<file path="config.mk">
export PLATFORM = ihp-sg13g2
export DESIGN_NAME = lcd_bus_reader
export DESIGN_NICKNAME = d
export VERILOG_FILES = /design/src/rtl/lcd_bus_reader.sv
export SDC_FILE = /design/constraint.sdc
export NUM_CORES = 1
export LEC_CHECK = 0
export BUFFER_PORTS_ARGS = -buffer_cell sg13g2_buf_2
export CAP_MARGIN = 20
export CELL_PAD_IN_SITES_DETAIL_PLACEMENT = 1
export CELL_PAD_IN_SITES_GLOBAL_PLACEMENT = 1
export CORE_AREA = 20 20 122 125
export DETAILED_ROUTE_END_ITERATION = 8
export DIE_AREA = 0 0 142 145
export PLACE_DENSITY_LB_ADDON = 0.3
export REMOVE_ABC_BUFFERS = 1
export SYNTH_ARGS = -nofsm -noshare
export SYNTH_HDL_FRONTEND = slang
export SYNTH_SLANG_ARGS = --single-unit
</file>
<file path="constraint.sdc">
create_clock -name CLK -period 1.4 [get_ports CLK]
set_clock_uncertainty 0.1 [all_clocks]
set_input_delay 0.14 -clock CLK [delete_from_list [all_inputs] [get_ports CLK]]
set_output_delay 0.14 -clock CLK [all_outputs]
set_load 0.02 [all_outputs]
</file>
<file path="src/rtl/lcd_bus_reader.sv">
// Read-side engine for an HD44780-style LCD bus: single status/data reads with optional
// busy-flag polling. Never drives the data bus; LCD_RW is held at 1.
module lcd_bus_reader #(
  parameter int unsigned CLK_DIV      = 5,
  parameter int unsigned SETUP_TICKS  = 1,
  parameter int unsigned E_HIGH_TICKS = 2,
  parameter int unsigned HOLD_TICKS   = 1,
  parameter int unsigned POLL_LIMIT   = 255
) (
  input  logic       CLK,
  input  logic       RESET,
  input  logic       REQ,
  input  logic       REQ_RS,
  input  logic       REQ_POLL,
  output logic       BUSY,
  output logic       RD_VALID,
  output logic [7:0] RD_DATA,
  output logic       BF,
  output logic [6:0] AC,
  output logic       TIMEOUT,
  output logic       LCD_E,
  output logic       LCD_RS,
  output logic       LCD_RW,
  input  logic [7:0] LCD_DATA_IN
);

  localparam int unsigned PW = (CLK_DIV > 1) ? $clog2(CLK_DIV) : 1;
  localparam int unsigned CW = $clog2(POLL_LIMIT + 1);

  localparam logic [2:0] StIdle  = 3'd0;
  localparam logic [2:0] StSetup = 3'd1;
  localparam logic [2:0] StEHigh = 3'd2;
  localparam logic [2:0] StHold  = 3'd3;
  localparam logic [2:0] StCheck = 3'd4;

  logic [2:0]    state_q;
  logic [PW-1:0] pre_q;
  logic [7:0]    tick_cnt_q;
  logic [7:0]    tick_lim;
  logic          tick;
  logic          last_tick;
  logic          rs_q;
  logic          poll_q;
  logic [CW-1:0] poll_cnt_q;
  logic [CW-1:0] poll_nxt;
  logic [7:0]    sample_q;
  logic [7:0]    rd_data_q;
  logic          bf_q;
  logic [6:0]    ac_q;
  logic          rd_valid_q;
  logic          timeout_q;
  logic          lcd_e_q;
  logic          lcd_rs_q;

  assign tick     = (pre_q == PW'(CLK_DIV - 1));
  assign poll_nxt = poll_cnt_q + 1'b1;

  always_comb begin
    tick_lim = '0;
    case (state_q)
      StSetup: tick_lim = 8'(SETUP_TICKS - 1);
      StEHigh: tick_lim = 8'(E_HIGH_TICKS - 1);
      StHold:  tick_lim = 8'(HOLD_TICKS - 1);
      default: tick_lim = '0;
    endcase
  end

  assign last_tick = tick && (tick_cnt_q == tick_lim);

  always_ff @(posedge CLK) begin
    if (RESET) begin
      state_q    <= StIdle;
      pre_q      <= '0;
      tick_cnt_q <= '0;
      rs_q       <= 1'b1;
      poll_q     <= 1'b0;
      poll_cnt_q <= '0;
      sample_q   <= '0;
      rd_data_q  <= '0;
      bf_q       <= 1'b1;
      ac_q       <= '0;
      rd_valid_q <= 1'b0;
      timeout_q  <= 1'b0;
      lcd_e_q    <= 1'b0;
      lcd_rs_q   <= 1'b1;
    end else begin
      rd_valid_q <= 1'b0;
      timeout_q  <= 1'b0;
      pre_q      <= tick ? '0 : pre_q + 1'b1;
      if (last_tick) begin
        tick_cnt_q <= '0;
      end else if (tick) begin
        tick_cnt_q <= tick_cnt_q + 1'b1;
      end

      case (state_q)
        StIdle: begin
          pre_q      <= '0;
          tick_cnt_q <= '0;
          lcd_e_q    <= 1'b0;
          if (REQ) begin
            rs_q       <= REQ_RS;
            poll_q     <= REQ_POLL & ~REQ_RS;
            poll_cnt_q <= '0;
            lcd_rs_q   <= REQ_RS;
            state_q    <= StSetup;
          end
        end
        StSetup: begin
          if (last_tick) begin
            lcd_e_q <= 1'b1;
            state_q <= StEHigh;
          end
        end
        StEHigh: begin
          if (last_tick) begin
            sample_q <= LCD_DATA_IN;
            lcd_e_q  <= 1'b0;
            state_q  <= StHold;
          end
        end
        StHold: begin
          // Results are registered on entry so they are visible during the CHECK cycle.
          if (last_tick) begin
            state_q <= StCheck;
            if (!rs_q) begin
              bf_q <= sample_q[7];
              ac_q <= sample_q[6:0];
            end
            if (!poll_q || !sample_q[7]) begin
              rd_data_q  <= sample_q;
              rd_valid_q <= 1'b1;
            end else begin
              poll_cnt_q <= poll_nxt;
              if (poll_nxt == CW'(POLL_LIMIT)) begin
                timeout_q <= 1'b1;
              end
            end
          end
        end
        StCheck: begin
          if (rd_valid_q || timeout_q) begin
            state_q <= StIdle;
          end else begin
            pre_q      <= '0;
            tick_cnt_q <= '0;
            state_q    <= StSetup;
          end
        end
        default: begin
          lcd_e_q <= 1'b0;
          state_q <= StIdle;
        end
      endcase
    end
  end

  assign BUSY     = (state_q != StIdle);
  assign RD_VALID = rd_valid_q;
  assign RD_DATA  = rd_data_q;
  assign BF       = bf_q;
  assign AC       = ac_q;
  assign TIMEOUT  = timeout_q;
  assign LCD_E    = lcd_e_q;
  assign LCD_RS   = lcd_rs_q;
  assign LCD_RW   = 1'b1;

endmodule

</file>
Word-level counts from Yosys, hierarchy flattened
Index checks and enable logic that the tools add are counted.
{"block": "classes", "addsub": 3, "eq_ne": 12, "n_mux": 23, "n_bitwise": 6, "n_reduce_logical": 18}
{"op": "8-bit 2-to-1 mux", "n": 6}
{"op": "8-bit case mux with 2 select lines", "n": 2}
{"op": "3-bit 2-to-1 mux", "n": 6}
{"op": "8-bit by 1-bit adder with 8-bit output (second input constant)", "n": 2}
{"op": "3-bit case mux with 5 select lines", "n": 1}
{"op": "2-bit inequality test (second input constant)", "n": 5}
{"op": "3-bit AND reduction", "n": 3}
{"op": "8-bit equality test", "n": 1}
{"op": "8-bit equality test (second input constant)", "n": 1}
{"op": "4-bit AND reduction", "n": 2}
{"op": "3-bit by 2-bit equality test with 1-bit output (second input constant)", "n": 2}
{"op": "3-bit equality test (second input constant)", "n": 2}
{"op": "1-bit 2-to-1 mux", "n": 6}
{"op": "3-bit case mux with 2 select lines", "n": 1}
{"op": "1-bit inverter", "n": 5}
{"op": "2-bit AND reduction", "n": 2}
{"op": "4-bit OR reduction", "n": 1}
{"op": "3-bit by 1-bit adder with 3-bit output (second input constant)", "n": 1}
{"op": "3-bit by 1-bit equality test with 1-bit output (second input constant)", "n": 1}
{"op": "3-bit zero test", "n": 1}
{"op": "1-bit case mux with 3 select lines", "n": 1}
{"op": "3-bit nonzero test", "n": 1}
{"op": "3-bit OR reduction", "n": 1}
{"op": "1-bit zero test", "n": 2}
{"op": "5 further kinds", "n": 6}
{"block": "totals", "ff_bits": 51, "inputBits": 13, "output_inout_bits": 22, "elab_cells": 75}

Longest topological paths before layout
Gate-level depths: netlist of run 1.
{"block": "logic_depth", "depth_word": 7, "mapped_depth": 7, "depth_no_buf": 5}

Worst setup path before layout of run 1
OpenSTA, ideal clock, no wires.
{"block": "synth_timing", "path_type": "flip-flop to flip-flop", "startpoint": "reg tick_cnt_q[4]", "endpoint": "reg ac_q[0] (netlist: AC[0])", "setup_ps": 125, "arrival_ps": 1041, "required_time_ps": 1175, "slack_ps": 135, "path_stages_with_launch": 8, "n_path_buf": 2, "synth_period_minus_slack_ps": 1265, "cell_sequence": "dfrbpq_1 > nor4_2 > nand4_1 > buf_4 > or3_1 > buf_4 > mux2_1 > nor2b_1"}
{"block": "synth_via", "elab_chain_len": 3}
{"item": "start: declaration", "line_no": "38", "rtl": "logic [7:0] tick_cnt_q;"}
{"item": "start signal: assignment", "line_no": "93", "rtl": "tick_cnt_q <= tick_cnt_q + 1'b1;"}
{"item": "8-bit equality test", "line_no": "68", "rtl": "assign last_tick = tick && (tick_cnt_q == tick_lim);"}
{"item": "1-bit logical AND", "line_no": "68"}
{"item": "3-bit AND reduction (no source line)"}
{"item": "end signal: assignment", "line_no": "128", "rtl": "ac_q <= sample_q[6:0];"}
{"item": "end: declaration", "line_no": "49", "rtl": "logic [6:0] ac_q;"}
Every way passes these cells.
A chain may end at the register's enable or synchronous reset.

Worst setup path after layout of run 1
{"block": "layout_timing", "startpoint": "reg tick_cnt_q[4]", "endpoint": "reg rd_data_q[2] (netlist: RD_DATA[2])"}
{"block": "layout_via", "elab_chain_len": 3}
{"item": "8-bit equality test", "line_no": "68"}
{"item": "1-bit logical AND", "line_no": "68"}
{"item": "3-bit AND reduction (no source line)"}
{"item": "end signal: assignment", "line_no": "131", "rtl": "rd_data_q <= sample_q;"}
{"item": "end: declaration", "line_no": "47", "rtl": "logic [7:0] rd_data_q;"}
Every way passes these cells.

==> impl_metrics.csv, run 1 <==
group,metric,value,unit
power_and_ir_drop,power.total,0.00264,W
final_layout,final_nets,417,
placed_design,dp_hpwl,6650,µm
critical_path,path_max_fanout,8,
synth,yosysTopAreaCell,"dfrbpq_1",
synth,synth-simple-area-share,0.258,
die,fp.dieW,142,µm
route,post_drt_wl_per_cell,21.7,µm
synth,netlist_top_cells_area,"dfrbpq_1, mux2_1, nor2_1",
global_routing,gr-total-overflow,0,
synth,synth_commonest_cells,"dfrbpq_1, nor2_1, nand2_1, nor3_1, mux2_1",
power_and_ir_drop,ir_drop,0.00694,V
die,dieArea,20600,µm²
die,ios,35,
timing,setup_viol,0,
synth,syn-cell-area,4730,µm²
timing,report.final.slew_viol_count,0,
power_and_ir_drop,leakage,261,nW
synth,synthMuxAreaShare,0.0690,
timing,finalCriticalPeriod,1.40,ns
clock_network,cts-root-buf,"buf_4",
critical_path,cpLargestDelayFamily,"simple AND/OR/NAND/NOR gates",
synth,seq_area_frac_synth,0.528,
synth,post-synth-top-area-fraction,0.528,
outcome,status,"completed",
hold_path,hold_depth,5,
final_layout,area_growth,26.7,%
final_layout,design_area,5990,µm²
clock_network,path_clk_slew,0.05,ns
synth,yosys_warnings,1,
critical_path,rr_worst_depth,6,
critical_path,rrSetupSlack,0.0007,ns
synth,syn_area_per_cell,17.4,µm²
critical_path,path_cells,"nor4_2, nand4_1, buf_2, or3_2, mux2_1, nor2b_1",
critical_path,cp.required,1.41,ns
clock_network,cts.sinks,51,
final_layout,drive_above_1_share,0.177,
final_layout,antennaDiodeCount,0,
hold_path,min_from,"REQ_POLL",
synth,synth_most_common_cell,"dfrbpq_1",
timing,tightestPinTransition,0.269,ns
critical_path,worstPathArrival,1.41,ns
global_routing,grt_max_degree,9,
placed_design,portBuffers,33,
timing,max_slew_margin,0.893,
timing,period_share,1.00,
synth,synth_compound_area_frac,0.0683,
global_routing,grt_usage,0.0618,
hold_path,hold_path_end,"poll_q",
route,first_iter_violations,102,
die,num_rows,27,
critical_path,cp_num_buf_inv,1,
hold_path,min_path_type,"in2reg",
die,initial_core_util,0.455,
route,dr.pass1.iters,4,
die,core_region_area,10400,µm²
critical_path,r2r_start,"tick_cnt_q[4]",
clock_network,cts_tree,"done",
job,cap_violations,0,
placed_design,place_congestion,0.504,
critical_path,end_kind,"register",
placed_design,postPlaceCellArea,5510,µm²
synth,synth_cells,272,
clock_network,ctsLongestPathBuffers,2,
clock_network,h-tree-depth,3,
die,taps,0,
clock_network,cts_buffers,9,
synth,yosys.area_share.xor_xnor,0.0276,
synth,synth_cell_types,30,
global_routing,grt_pass1_vias,2291,
route,vias,2138,
route,antenna_left,0,
route,drt_wl_total,8820,µm
critical_path,path_class,"reg2reg",
critical_path,cp-start-kind,"register",
timing,fmax,0.715,GHz
synth,ys.flop_type,"dfrbpq_1",
timing,drv_fanout,0,
timing,rsz0062_at_grt,"yes",
timing,hold_viol,0,
die,dieHeight,145,µm
route,post-route-drc-count,0,
clock_network,clock_latency,0.24,ns
route,vias_per_cell,5.25,
critical_path,rr_endpoint,"RD_DATA[2]",
synth,ys_ff_latch,51,
global_routing,grt_pass1_wl,14500,µm
global_routing,antenna_found_initial,0,
power_and_ir_drop,power_density,441,nW/µm²
critical_path,max_stage_delay,0.27,ns
synth,synth_comb_area_leader,"simple AND/OR/NAND/NOR gates",
critical_path,slowest_stage,"or3_2",
per-stage QoR:
stage / setup slack, ns / std cells / hold slack, ns / utilization / setup TNS (ns)
2_1_floorplan: -0.127 / 309 / 0.0927 / - / -1.83
3_3_place_gp: 0.00278 / 374 / 0.200 / 0.530 / 0
3_5_place_dp: -0.0963 / 374 / 0.205 / 0.530 / -1.03
4_1_cts: -0.0243 / 401 / 0.0261 / 0.565 / -0.126
5_1_grt: -0.104 / 407 / 0.0254 / 0.577 / -1.63
6_report: 0.000654 / 407 / 0.0301 / 0.577 / 0
where the power goes:
group | internal (W) | total [W] | switching, W
clock network | 0.000248 | 0.000569 | 0.000321
registers | 0.00196 | 0.00197 | 0.00000472
logic | 0.0000429 | 0.000104 | 0.0000612
repair_timing:
item	4_1_cts	5_1_grt
endpoints found under the setup margin	22	37
hold buffers	10	0
hold endpoints to repair	9	0
pin swaps	5	15
resized for setup	6	13
setup buffers	3	6
state kept, by name (all words and copies together) (netlist names):
register    cells
RD_DATA         8
TIMEOUT         1
state_q         3
poll_cnt_q      8
poll_q          1
sample_q        8
tick_cnt_q      8
AC              7
LCD_RS          1
LCD_E           1
pre_q           3
BF              1
RD_VALID        1
worst max-delay path by stage:
stage,startpoint,endpoint,slack [ns],cells past startpoint
finish,tick_cnt_q[4],RD_DATA[2],0.0007,6
floorplan,tick_cnt_q[4],state_q[0],-0.13,5
CTS,tick_cnt_q[7],RD_DATA[1],-0.02,6
detailed placement,tick_cnt_q[6],RD_DATA[1],-0.1,6
global placement,tick_cnt_q[6],RD_DATA[6],0.003,6
global route,tick_cnt_q[4],poll_cnt_q[3],-0.10,8
cell usage in the layout (no fill, tap or decap):
cell,Yosys,routed
or2_1,3,3
nor2b_2,1,3
inv_1,13,17
mux2_1,18,18
nor4_2,3,4
nand2b_1,10,10
nor3_2,0,5
nand3_1,7,7
or3_1,4,3
buf_8,0,2
nor3_1,19,14
nand3b_1,6,6
dfrbpq_1,51,48
tiehi,1,52
dlygate4sd3_1,0,10
a221oi_1,1,1
nor2b_1,17,15
nor2_1,24,24
xnor2_1,3,3
a21o_1,2,2
buf_2,1,39
buf_4,7,12
o21ai_1,16,16
dfrbpq_2,0,3
a22oi_1,1,1
inv_2,0,1
or3_2,0,1
a21oi_1,14,14
nand4_1,7,7
buf_1,6,30
or2_2,1,1
nand2b_2,1,1
and2_1,5,5
nor4_1,3,2
nand2_1,21,21
xor2_1,6,6
metal layers:
layer / global-route usage / vias up / wire, µm
Metal2: 0.165 / 930 / 5120
Metal4: 0 / 0 / 150
Metal5: 0 / - / 0
Metal3: 0.0902 / 28 / 3540
Metal1: - / 1180 / -
tightest hold or removal path, delay by kind of cell:
| family | cells | cell delay, ns |
|---|---|---|
| simple gates | 2 | 0.06 |
| buf+inv | 2 | 0.09 |
| compound gates | 1 | 0.04 |
cell families after synthesis:
| kind of cell | after synthesis |
|---|---|
| buffers and inverters | 27 |
| other | 1 |
| AND/OR/NAND/NOR | 132 |
| XOR/XNOR | 9 |
| flip-flops | 51 |
| AO/OA/AOI/OAI | 34 |
| multiplexers | 18 |
cell type report:
type	instances	area (µm²)
clock buffers	9	131
clock inverters	5	27.2
tie cells	52	377
inverters	13	72.6
flip-flops and latches	51	2500
multi-input cells	193	2060
fillers	702	4390
repair buffers	84	826
(Power assumes the default switching activity.)
==> run 2, diff against run 1 <==
--- a/config.mk
+++ b/config.mk
@@ -5,13 +5,14 @@
 export SDC_FILE = /design/constraint.sdc
 export NUM_CORES = 1
 export LEC_CHECK = 0
+export ABC_AREA = 1
 export BUFFER_PORTS_ARGS = -buffer_cell sg13g2_buf_2
 export CAP_MARGIN = 20
 export CELL_PAD_IN_SITES_DETAIL_PLACEMENT = 1
 export CELL_PAD_IN_SITES_GLOBAL_PLACEMENT = 1
-export CORE_AREA = 20 20 122 125
+export CORE_AREA = 20 20 123 126
 export DETAILED_ROUTE_END_ITERATION = 8
-export DIE_AREA = 0 0 142 145
+export DIE_AREA = 0 0 143 146
 export PLACE_DENSITY_LB_ADDON = 0.3
 export REMOVE_ABC_BUFFERS = 1
 export SYNTH_ARGS = -nofsm -noshare
==> run 2 against run 1 <==
Compared with the run above:
- combinational power grew to 6.7 times the previous value
- utilization is 0.46 points higher
- highest routed layer unchanged
- worst setup slack better by 0.015 ns
- sequential power is 9% higher
==> impl_metrics.csv, run 2 <==
group,metric,value,unit
timing,hold_viol,0,
critical_path,worstPathArrival,1.40,ns
critical_path,path_cells,"inv_2, nand3b_1, nor2_2, buf_1, nand2b_1, o21ai_1, nand3_1, buf_8, nor2_1, nor3_1",
clock_network,cts.sinks,51,
global_routing,grt_max_degree,9,
die,taps,0,
die,num_rows,27,
power_and_ir_drop,power.total,0.00343,W
placed_design,dp_hpwl,7030,µm
synth,synth_cells,303,
die,dieHeight,146,µm
critical_path,cp.required,1.42,ns
power_and_ir_drop,p_int,0.00261,W
clock_network,ctsLongestPathBuffers,2,
route,drt_wl_total,10200,µm
power_and_ir_drop,switchingPower,0.000828,W
global_routing,grt_use_metal4,0,
route,post-route-drc-count,0,
clock_network,h-tree-depth,3,
global_routing,grt_use_metal3,0.0953,
route,metal4WireLength,141,µm
synth,netlist_top_cells_area,"dfrbpq_1, nor2_1, nand2_1",
clock_network,cts_buffers,9,
power_and_ir_drop,ir_drop,0.00599,V
die,ios,35,
final_layout,final_cell_mix,"tiehi, dfrbpq_1, nor2_1",
final_layout,fillers,747,
timing,drv_fanout,0,
synth,yosys.area_share.xor_xnor,0.00947,
critical_path,slowest_stage,"dfrbpq_1",
synth,synth-simple-area-share,0.307,
critical_path,path_max_fanout,7,
critical_path,cpLargestDelayFamily,"simple AND/OR/NAND/NOR gates",
timing,finalCriticalPeriod,1.38,ns
critical_path,path_class,"reg2reg",
power_and_ir_drop,p_clk_frac,0.172,
timing,rsz0062_at_grt,"yes",
global_routing,grt_usage,0.0614,
placed_design,dp.cells,408,
final_layout,final_common_cell,"tiehi",
timing,whs,0.0160,ns
clock_network,cts_tree,"done",
power_and_ir_drop,p_sw_frac,0.241,
final_layout,multiInputGateArea,1930,µm²
final_layout,instances_no_fill,451,
synth,synth_comb_area_leader,"simple AND/OR/NAND/NOR gates",
route,wl_metal2,6070,µm
power_and_ir_drop,power_density,563,nW/µm²
final_layout,antennaDiodeCount,0,
die,fp.dieW,143,µm
route,post_drt_wl_per_cell,22.6,µm
final_layout,regArea,2510,µm²
critical_path,max_stage_delay,0.20,ns
timing,setup_viol,0,
final_layout,drive_above_1_share,0.255,
final_layout,final_nets,461,
clock_network,path_clk_slew,0.05,ns
timing,max_slew_margin,0.921,
synth,synth_cell_types,29,
critical_path,cp_num_buf_inv,3,
route,vias_per_cell,5.27,
global_routing,use_metal2,0.156,
synth,seq_area_frac_synth,0.543,
synth,syn-cell-area,4600,µm²
die,dieArea,20900,µm²
clock_network,clock_latency,0.24,ns
final_layout,area_growth,32.6,%
route,wl_metal3,3960,µm
synth,synthMuxAreaShare,0,
route,dr.pass1.iters,4,
job,cap_violations,0,
power_and_ir_drop,leakage,252,nW
synth,yosysTopAreaCell,"dfrbpq_1",
power_and_ir_drop,combPwrFrac,0.201,
synth,synth_compound_area_frac,0.0722,
timing,tns,0,ns
placed_design,portBuffers,33,
route,vias,2375,
global_routing,grt_pass1_wl,14500,µm
hold_path,min_path_type,"in2reg",
synth,syn_area_per_cell,15.2,µm²
synth,yosys_warnings,1,
critical_path,end_kind,"register",
synth,post-synth-top-area-fraction,0.543,
route,first_iter_violations,82,
timing,report.final.slew_viol_count,0,
outcome,status,"completed",
global_routing,grt_pass1_vias,2384,
synth,ys.flop_type,"dfrbpq_1",
route,antenna_left,0,
synth,synth_commonest_cells,"nor2_1, dfrbpq_1, nand2_1, inv_1, nor3_1",
synth,ys_ff_latch,51,
global_routing,gr-total-overflow,0,
power_and_ir_drop,p_seq_frac,0.627,
critical_path,cp-start-kind,"register",
timing,tightestPinTransition,0.199,ns
synth,synth_most_common_cell,"nor2_1",
clock_network,cts-root-buf,"buf_4",
die,core_region_area,10500,µm²
global_routing,top_usage_layer,"Metal2",
global_routing,antenna_found_initial,0,
timing,period_share,0.989,
die,initial_core_util,0.439,
timing,fmax,0.722,GHz
placed_design,place_congestion,0.485,
==> run 2: cell types whose count changed after synthesis, moves of 5 or more <==
cell and delta:
a21oi_1 +5, buf_4 -6, inv_1 +16, mux2_1 -18, nand2_1 +11, nand2b_1 -8, nand3_1 +9, nor2_1 +40
nor2_2 +6, nor2b_1 -11, xor2_1 -5
==> run 2: final cells by class <==
cell class | instances | share of cell area
clock inverters | 5 | 0.00446
tie cells | 52 | 0.0619
clock buffers | 9 | 0.0214
inverters | 34 | 0.0360
repair buffers | 93 | 0.148
flip-flops and latches | 51 | 0.411
multi-input cells | 207 | 0.317
==> run 2: worst paths after layout <==
| kind | start | end | slack, ns | cells past startpoint |
|---|---|---|---|---|
| hold reg to reg | poll_q | poll_q | 0.21 | 2 |
| setup reg to reg | tick_cnt_q[5] | AC[5] | 0.02 | 10 |
| hold / removal | REQ_RS | LCD_RS | 0.02 | 3 |
| setup / recovery | tick_cnt_q[5] | AC[5] | 0.02 | 10 |
==> run 2: kinds of logic (layout without fill, tap and decap cells) <==
kind of cell / Yosys count / after routing
AO/OA/AOI/OAI: 36 / 36
XOR/XNOR: 3 / 3
buffers and inverters: 44 / 141
flip-flops: 51 / 51
other: 1 / 52
AND/OR/NAND/NOR: 168 / 168
==> run 2: stage by stage <==
stage | worst slack, ns | util | area (µm²)
2_1_floorplan | -0.175 | - | 4870
3_3_place_gp | 0.0325 | 0.516 | 5410
3_5_place_dp | -0.0512 | 0.516 | 5410
4_1_cts | 0.00283 | 0.536 | 5620
5_1_grt | -0.0985 | 0.582 | 6100
6_report | 0.0156 | 0.582 | 6100
==> run 2: power by group through the flow <==
stage	Clock (W)	Sequential, W	Combinational [W]
4_1_cts	0.000603	0.00214	0.000590
5_1_grt	0.000665	0.00215	0.000757
2_1_floorplan	0	0.00217	0.000364
3_5_place_dp	0	0.00217	0.000582
6_report	0.000591	0.00215	0.000692
3_3_place_gp	0	0.00217	0.000560
==> run 2: tightest hold or removal path, delay by kind of cell <==
| kind | cells | cell delay, ns |
|---|---|---|
| buffers and inverters | 1 | 0.06 |
| AO/OA/AOI/OAI | 2 | 0.10 |
==> run 2: what timing repair did <==
action	in CTS	in global routing
setup buffers	0	24
endpoints found under the hold margin	2	3
endpoints found under the setup margin	21	35
hold buffers	2	3
pin swaps	0	15
resized for setup	5	54
==> run 2: metal layers <==
metal / vias up / part of all wire
Metal1: 1266 / -
Metal2: 1079 / 0.60
Metal3: 30 / 0.39
Metal5: - / 0
Metal4: 0 / 0.014
==> run 3, diff against run 2 <==
--- a/config.mk
+++ b/config.mk
@@ -10,10 +10,10 @@
 export CAP_MARGIN = 20
 export CELL_PAD_IN_SITES_DETAIL_PLACEMENT = 1
 export CELL_PAD_IN_SITES_GLOBAL_PLACEMENT = 1
-export CORE_AREA = 20 20 123 126
+export CORE_AREA = 20 20 118 121
 export DETAILED_ROUTE_END_ITERATION = 8
-export DIE_AREA = 0 0 143 146
-export PLACE_DENSITY_LB_ADDON = 0.3
+export DIE_AREA = 0 0 138 141
+export PLACE_DENSITY = 0.85
 export REMOVE_ABC_BUFFERS = 1
 export SYNTH_ARGS = -nofsm -noshare
 export SYNTH_HDL_FRONTEND = slang
==> constraint.sdc (replaced) <==
create_clock -name CLK -period 1.6 [get_ports CLK]
set_clock_uncertainty 0.1 [all_clocks]
set_input_delay 0.16 -clock CLK [delete_from_list [all_inputs] [get_ports CLK]]
set_output_delay 0.16 -clock CLK [all_outputs]
set_load 0.02 [all_outputs]
==> run 3 against run 2 <==
Compared with the run above:
- via count down 9.8%
- register-to-register slack better by 0.09 ns
- fmax fell by 7.1%
- utilization decreased by 0.82 points
- critical path depth unchanged
- critical endpoint is now RD_DATA[4]
- highest routed layer unchanged
==> impl_metrics.csv, run 3 (synthesis gave the netlist of run 2 again) <==
group,metric,value,unit
outcome,status,"completed",
power_and_ir_drop,p_int,0.00221,W
die,initial_core_util,0.480,
power_and_ir_drop,power_density,522,nW/µm²
clock_network,cts_buffers,9,
timing,finalCriticalPeriod,1.49,ns
timing,report.final.slew_viol_count,0,
clock_network,cts.sinks,51,
clock_network,ctsLongestPathBuffers,2,
route,post-route-drc-count,0,
timing,rsz0062_at_grt,"yes",
critical_path,r2r_start,"pre_q[0]",
route,wl_metal3,3290,µm
critical_path,startpoint,"pre_q[0]",
clock_network,cts-root-buf,"buf_4",
global_routing,grt_max_degree,9,
final_layout,final_nets,422,
die,num_rows,26,
critical_path,path_max_fanout,5,
route,antenna_left,0,
die,dieHeight,141,µm
final_layout,drive_above_1_share,0.155,
timing,max_slew_margin,0.905,
clock_network,cts_tree,"done",
hold_path,min_path_type,"in2reg",
global_routing,grt_pass1_vias,2239,
die,taps,0,
timing,tightestPinTransition,0.238,ns
job,cap_violations,0,
clock_network,path_clk_slew,0.05,ns
placed_design,portBuffers,33,
global_routing,grt_usage,0.0622,
power_and_ir_drop,p_seq_frac,0.659,
route,vias,2142,
die,fp.dieW,138,µm
power_and_ir_drop,p_clk_frac,0.175,
route,drt_wl_total,8640,µm
placed_design,place_congestion,0.491,
hold_path,hold_depth,2,
critical_path,cp-start-kind,"register",
global_routing,gr-total-overflow,0,
die,ios,35,
critical_path,rr_worst_depth,10,
clock_network,clock_latency,0.23,ns
timing,fmax,0.671,GHz
timing,setup_viol,0,
placed_design,dp_hpwl,6870,µm
timing,hold_viol,0,
final_layout,final_common_cell,"nor2_1",
power_and_ir_drop,combPwrFrac,0.166,
global_routing,antenna_found_initial,0,
critical_path,path_class,"reg2reg",
route,first_iter_violations,58,
critical_path,worstPathArrival,1.49,ns
route,wl_metal2,5210,µm
hold_path,min_from,"RESET",
critical_path,rrSetupSlack,0.11,ns
final_layout,antennaDiodeCount,0,
timing,drv_fanout,0,
power_and_ir_drop,p_sw_frac,0.229,
global_routing,grt_pass1_wl,13600,µm
power_and_ir_drop,ir_drop,0.00543,V
timing,period_share,0.931,
clock_network,h-tree-depth,3,
hold_path,hold_path_end,"LCD_E",
power_and_ir_drop,leakage,230,nW
power_and_ir_drop,switchingPower,0.000657,W
route,dr.pass1.iters,4,
critical_path,cp.required,1.60,ns
route,vias_per_cell,5.20,
critical_path,rr_endpoint,"RD_DATA[4]",
timing,tns,0,ns
final_layout,fillers,691,
critical_path,end_kind,"register",
die,dieArea,19500,µm²
route,metal4WireLength,140,µm
final_layout,area_growth,19.5,%
die,core_region_area,9580,µm²
power_and_ir_drop,power.total,0.00287,W
final_layout,final_cell_mix,"nor2_1, tiehi, dfrbpq_1",
route,post_drt_wl_per_cell,21.0,µm
## run 3: how the worst max path moves through the flow
stage / endpoint / slack (ns)
detailed placement: RD_DATA[4] / 0.07
floorplan: poll_cnt_q[7] / 0.03
global route: RD_DATA[4] / -0.001
CTS: RD_DATA[4] / 0.05
global placement: RD_DATA[4] / 0.14
finish: RD_DATA[4] / 0.11
## run 3: cell type report
| type | instances | area (µm²) | share of cell area |
|---|---|---|---|
| clock buffers | 9 | 131 | 0.0238 |
| clock inverters | 5 | 27.2 | 0.00496 |
| inverters | 34 | 209 | 0.0380 |
| multi-input cells | 207 | 1790 | 0.325 |
| flip-flops and latches | 51 | 2500 | 0.455 |
| tie cells | 52 | 377 | 0.0687 |
| repair buffers | 54 | 464 | 0.0846 |
## run 3: critical path: stages (launching register included)
cell and delay (ns):
dfrbpq_1 0.21, nor2_2 0.10, nand3_1 0.13, nor2b_1 0.10
nand2_1 0.12, nand2_2 0.09, nand2_2 0.10, nor2b_2 0.12
buf_2 0.14, nor2_1 0.05, nor3_1 0.10
## run 3: what timing repair did
action,4_1_cts,5_1_grt
setup buffers,0,5
gates resized for setup,0,1
hold buffers,0,0
endpoints found under the setup margin,0,14
## run 3: layer usage
layer	track usage	share of wire	vias to the layer above
Metal1	-	-	1186
Metal2	0.178	0.60	929
Metal3	0.0839	0.38	27
Metal4	0	0.016	0
Metal5	0	0	-
## run 3: power by group through the flow
stage | logic (W) | clock network, W | registers, W
3_5_place_dp | 0.000456 | 0 | 0.00191
3_3_place_gp | 0.000438 | 0 | 0.00191
5_1_grt | 0.000540 | 0.000563 | 0.00189
2_1_floorplan | 0.000319 | 0 | 0.00190
4_1_cts | 0.000462 | 0.000518 | 0.00189
6_report | 0.000477 | 0.000501 | 0.00189
## run 3: metrics by stage
stage          instances  setup slack, ns  hold WS [ns]  area, µm²   util
4_1_cts              407           0.0450        0.0181       5450  0.569
3_5_place_dp         393           0.0670         0.187       5290  0.552
2_1_floorplan        344           0.0250         0.113       4870      -
3_3_place_gp         393            0.143         0.180       5290  0.552
5_1_grt              412        -0.000968       0.00899       5490  0.574
6_report             412            0.110        0.0211       5490  0.574
